$ cat config.mk
export PLATFORM = ihp-sg13g2
export DESIGN_NAME = manchester_deserializer
export DESIGN_NICKNAME = d
export VERILOG_FILES = /design/src/rtl/manchester_deserializer.sv
export SDC_FILE = /design/constraint.sdc
export NUM_CORES = 1
export LEC_CHECK = 0
export BUFFER_PORTS_ARGS = -buffer_cell sg13g2_buf_2
export CAP_MARGIN = 10
export CORE_MARGIN = 25
export CORE_UTILIZATION = 55
export DETAILED_ROUTE_END_ITERATION = 10
export PLACE_DENSITY = 0.79
export SETUP_SLACK_MARGIN = 0.1
export SLEW_MARGIN = 10
export SYNTH_ARGS = -nofsm -noshare
export SYNTH_HDL_FRONTEND = slang
export SYNTH_SLANG_ARGS = --single-unit
$ cat constraint.sdc
create_clock -name clk -period 1.3 [get_ports clk]
set_input_delay 0.39 -clock clk [delete_from_list [all_inputs] [get_ports clk]]
set_output_delay 0.39 -clock clk [all_outputs]
set_load 0.1 [all_outputs]
$ cat src/rtl/manchester_deserializer.sv
// Manchester chip-stream receiver: hunts for the encoded sync byte, then decodes
// 16 chips per byte and presents bytes on a single-entry AXI-Stream output register.
module manchester_deserializer #(
  parameter logic [7:0]  SYNC_BYTE = 8'hD5,
  parameter int unsigned ERR_CNT_W = 16
) (
  input  logic                 clk,
  input  logic                 rst,
  input  logic                 serial_in,
  output logic [7:0]           m_axis_tdata,
  output logic                 m_axis_tvalid,
  input  logic                 m_axis_tready,
  output logic                 m_axis_tuser,
  output logic                 locked,
  output logic                 overflow,
  output logic [ERR_CNT_W-1:0] code_err_cnt
);

  localparam int unsigned CHIPS_PER_BYTE = 16;
  localparam int unsigned IDX_W          = $clog2(CHIPS_PER_BYTE);

  // Bit b maps to chip pair {b,~b}, MSB first; first chip lands in the MSB.
  function automatic logic [CHIPS_PER_BYTE-1:0] manch_enc(input logic [7:0] b);
    logic [CHIPS_PER_BYTE-1:0] e;
    e = '0;
    for (int i = 0; i < 8; i++) begin
      e[2*i+1] = b[i];
      e[2*i]   = ~b[i];
    end
    return e;
  endfunction

  localparam logic [CHIPS_PER_BYTE-1:0] ENC_SYNC = manch_enc(SYNC_BYTE);

  typedef enum logic {
    S_HUNT = 1'b0,
    S_DATA = 1'b1
  } state_e;

  state_e                   state_q;
  logic [CHIPS_PER_BYTE-2:0] window_q;
  logic [IDX_W-1:0]         chip_idx_q;
  logic                     chip0_q;
  logic [6:0]               byte_q;
  logic                     first_q;
  logic [7:0]               tdata_q;
  logic                     tvalid_q;
  logic                     tuser_q;
  logic                     overflow_q;
  logic [ERR_CNT_W-1:0]     err_cnt_q;

  logic [CHIPS_PER_BYTE-1:0] window_d;
  logic [7:0]                byte_d;
  logic                      pair_ok;
  logic                      byte_done;

  // Current chip completes the window / pair; decisions are made on it directly.
  assign window_d  = {window_q, serial_in};
  assign byte_d    = {byte_q, chip0_q};
  assign pair_ok   = chip0_q ^ serial_in;
  assign byte_done = (state_q == S_DATA) && (chip_idx_q == IDX_W'(CHIPS_PER_BYTE - 1)) && pair_ok;

  always_ff @(posedge clk) begin
    if (rst) begin
      state_q    <= S_HUNT;
      window_q   <= '0;
      chip_idx_q <= '0;
      chip0_q    <= 1'b0;
      byte_q     <= '0;
      first_q    <= 1'b0;
      tdata_q    <= '0;
      tvalid_q   <= 1'b0;
      tuser_q    <= 1'b0;
      overflow_q <= 1'b0;
      err_cnt_q  <= '0;
    end else begin
      case (state_q)
        S_HUNT: begin
          window_q <= window_d[CHIPS_PER_BYTE-2:0];
          if (window_d == ENC_SYNC) begin
            state_q    <= S_DATA;
            chip_idx_q <= '0;
            first_q    <= 1'b1;
          end
        end
        S_DATA: begin
          // Window restarts empty so a later sync needs 16 fresh chips.
          window_q   <= '0;
          chip_idx_q <= chip_idx_q + IDX_W'(1);
          if (!chip_idx_q[0]) begin
            chip0_q <= serial_in;
          end else if (!pair_ok) begin
            // Invalid first pair is a normal end of frame, not a code error.
            if ((chip_idx_q[IDX_W-1:1] != '0) && (err_cnt_q != '1)) begin
              err_cnt_q <= err_cnt_q + ERR_CNT_W'(1);
            end
            state_q <= S_HUNT;
          end else begin
            byte_q <= byte_d[6:0];
          end
        end
        default: state_q <= S_HUNT;
      endcase

      // Single-entry output register; a full, stalled register drops the new byte.
      if (byte_done) begin
        first_q <= 1'b0;
        if (!tvalid_q || m_axis_tready) begin
          tdata_q  <= byte_d;
          tuser_q  <= first_q;
          tvalid_q <= 1'b1;
        end else begin
          overflow_q <= 1'b1;
        end
      end else if (tvalid_q && m_axis_tready) begin
        tvalid_q <= 1'b0;
      end
    end
  end

  assign m_axis_tdata  = tdata_q;
  assign m_axis_tvalid = tvalid_q;
  assign m_axis_tuser  = tuser_q;
  assign locked        = (state_q == S_DATA);
  assign overflow      = overflow_q;
  assign code_err_cnt  = err_cnt_q;

endmodule

==> qor.yml <==
floorplanning:
  fp.dieW_um: 141
  num_tap_cells: 0
  pin_count: 32
  core_um2: 7850
  start_util_pct: 57.8
  placementRows: 23
  dieHeight_um: 141
  dieArea_um2: 19800
cts:
  clkLatencyLatePin_ns: 0.24
  cts.sinks: 56
  cts_buffers: 9
  cts_hold_buf: 0
  clk_pin_slew_ns: 0.05
  cts_buffer_depth: 2
  clockRootBuffer: "buf_4"
  cts_tree: "done"
  ctsHtreeMaxLevel: 3
run_status:
  status: "complete, no violations"
critical_path:
  worstSetupPathType: "input port to flip-flop"
  crit_arrival_ns: 1.27
  cp.required_ns: 1.41
  start_kind: "input port"
  crit_path_end_kind: "flip-flop"
  worstPathMaxFanout: 7
sta:
  setup_viol: 0
  drv_slew: 0
  fin_skew_ns: 0.00706
  hold_viol_final: 0
  fin_setup_tns_ns: 0
  whs_ns: 0.267
  drv_fanout: 0
  max-slew-margin-rel_pct: 91.4
  period_needed_ns: 1.16
  rsz0062_at_grt: "false"
  worst_slack_ns: 0.141
  max_freq_mhz: 862
  tightest_slew_ns: 0.217
  min_period_over_period_pct: 89.2
detailed_routing:
  wire_per_inst_um: 20.0
  wl_metal3_um: 3080
  viasPerCell: 5.20
  routed_wl_um: 7250
  vias: 1881
  dr_wl_metal4_um: 28
  metal2_length_um: 4140
  final_antenna_net_count: 0
  drtIter0Drc: 105
  remaining_drc_errors: 0
  dr.pass1.iters: 4
global_route:
  grt_pass1_vias: 1958
  grt_overflow_total: 0
  grt_pass1_wl_um: 11900
  grt_util_all_layers_pct: 5.34
  antenna_found_initial: 0
  grt_max_degree: 9
placed_design:
  dp.cells: 346
  dp_slack_ns: -0.0948
  place_congestion: 0.497
  io_buffers: 31
  dpl.hpwl_um: 5670
yosys:
  yosys-top-cells-area: "dfrbpq_1 60%, nand2_1 6.1%, a21oi_1 5.8%"
  synth_commonest_cells: "56 x dfrbpq_1, 38 x nand2_1, 29 x a21oi_1"
  yosysSeqAreaShare_pct: 60.5
  ys.flop_type: "dfrbpq_1"
  synth.top_cell.area_share_pct: 60.5
  synth_seq_cells: 56
  yosys.area.top_type: "dfrbpq_1"
  synth_cells: 249
  synth.avg_cell_area_um2: 18.2
  synthDistinctLibCells: 30
  yosysWarnings: 1
  yosysMostFrequentCell: "dfrbpq_1"
  synth_area_um2: 4540
worst_hold_path:
  hp-class: "flip-flop to flip-flop"
final_layout:
  stdcell_count: 362
  final_nets: 362
  fillers: 385
  multi_input_area_um2: 1680
  final-seq-area_um2: 2770
  diodes: 0
  area_growth_pct: 22.4
  drive_gt1_share_pct: 20.4
pwr:
  power.total_mw: 3.05
  leakage_nw: 165
  p_per_area_nw_per_um2: 549
  peakVddDrop_v: 0.00434
flow_run:
  drv_cap: 0
[placed cells by master, fill, tap and decap left out, drive strengths merged]
cell type  Yosys  layout
a21o           1       1
a21oi         29      29
a221oi         1       1
and2          17      17
and3           2       2
and4           8       8
buf           10      68
dfrbpq        56      56
inv            8       8
mux2           1       1
nand2         40      40
nand2b         2       2
nand3          8       8
nand3b         1       1
nand4          6       6
nor2          22      22
nor2b          3       3
nor3          10      10
nor4           4       4
o21ai          6       6
or2            1       1
or3            3       3
tiehi          1      56
xnor2          3       3
xor2           6       6
[metal layers]
| layer | vias to the layer above | share of wire (%) | global-route usage (%) |
|---|---|---|---|
| Metal5 | - | 0 | 0 |
| Metal4 | 0 | 0.39 | 0 |
| Metal3 | 12 | 42 | 7.86 |
| Metal2 | 813 | 57 | 14.3 |
| Metal1 | 1056 | - | - |
[per-stage QoR]
| stage | utilization [%] | instance area, um2 |
|---|---|---|
| after floorplan | - | 4970 |
| after global placement | 68.2 | 5350 |
| after detailed placement | 68.2 | 5350 |
| after CTS | 70.4 | 5520 |
| after global routing | 70.8 | 5550 |
| final | 70.8 | 5550 |
[cells by family after synthesis]
logic type | synth area share, %
compound gates | 7.60
xor+xnor | 2.88
buf+inv | 2.80
flops | 60.5
mux | 0.400
other cells | 0.160
simple gates | 25.7
[repair_timing]
item	in CTS	in global routing
endpoints found under the setup margin	0	7
gates resized for setup	0	3
setup buffers	0	1
[state kept, by name (all words and copies together), names as in the netlist, 4 cells and up]
register      cells
window_q         15
m_axis_tdata      8
code_err_cnt     16
chip_idx_q        4
byte_q            7
[layout make-up]
type | instances | area share (%)
clock buffers | 15 | 3.14
inverters | 8 | 0.784
multi-input cells | 174 | 30.2
flip-flops and latches | 56 | 50.0
tie cells | 56 | 7.32
repair buffers | 53 | 8.59
[worst max-delay path, stage by stage]
cell	delay (ns)
buf_2	0.06
xor2_1	0.14
or3_2	0.28
nor3_2	0.17
nand3_1	0.12
a21oi_1	0.10
[path summary, 6_finish.rpt]
path	from	endpoint	slack (ns)	depth (start not counted)
min reg2reg	window_q[6]$_SDFF_PP0_	window_q[7]$_SDFF_PP0_	0.27	1
min	window_q[6]$_SDFF_PP0_	window_q[7]$_SDFF_PP0_	0.27	1
max	serial_in	code_err_cnt[10]$_SDFFE_PP0P_	0.14	6
max reg2reg	chip0_q$_SDFFE_PP0P_	code_err_cnt[10]$_SDFFE_PP0P_	0.16	5
[where the power goes]
| part | internal, mW | switching (mW) |
|---|---|---|
| logic | 0.0114 | 0.0413 |
| registers | 2.33 | 0.00136 |
| clock network | 0.307 | 0.359 |
| total | 2.64 | 0.402 |
(Power assumes the default switching activity.)
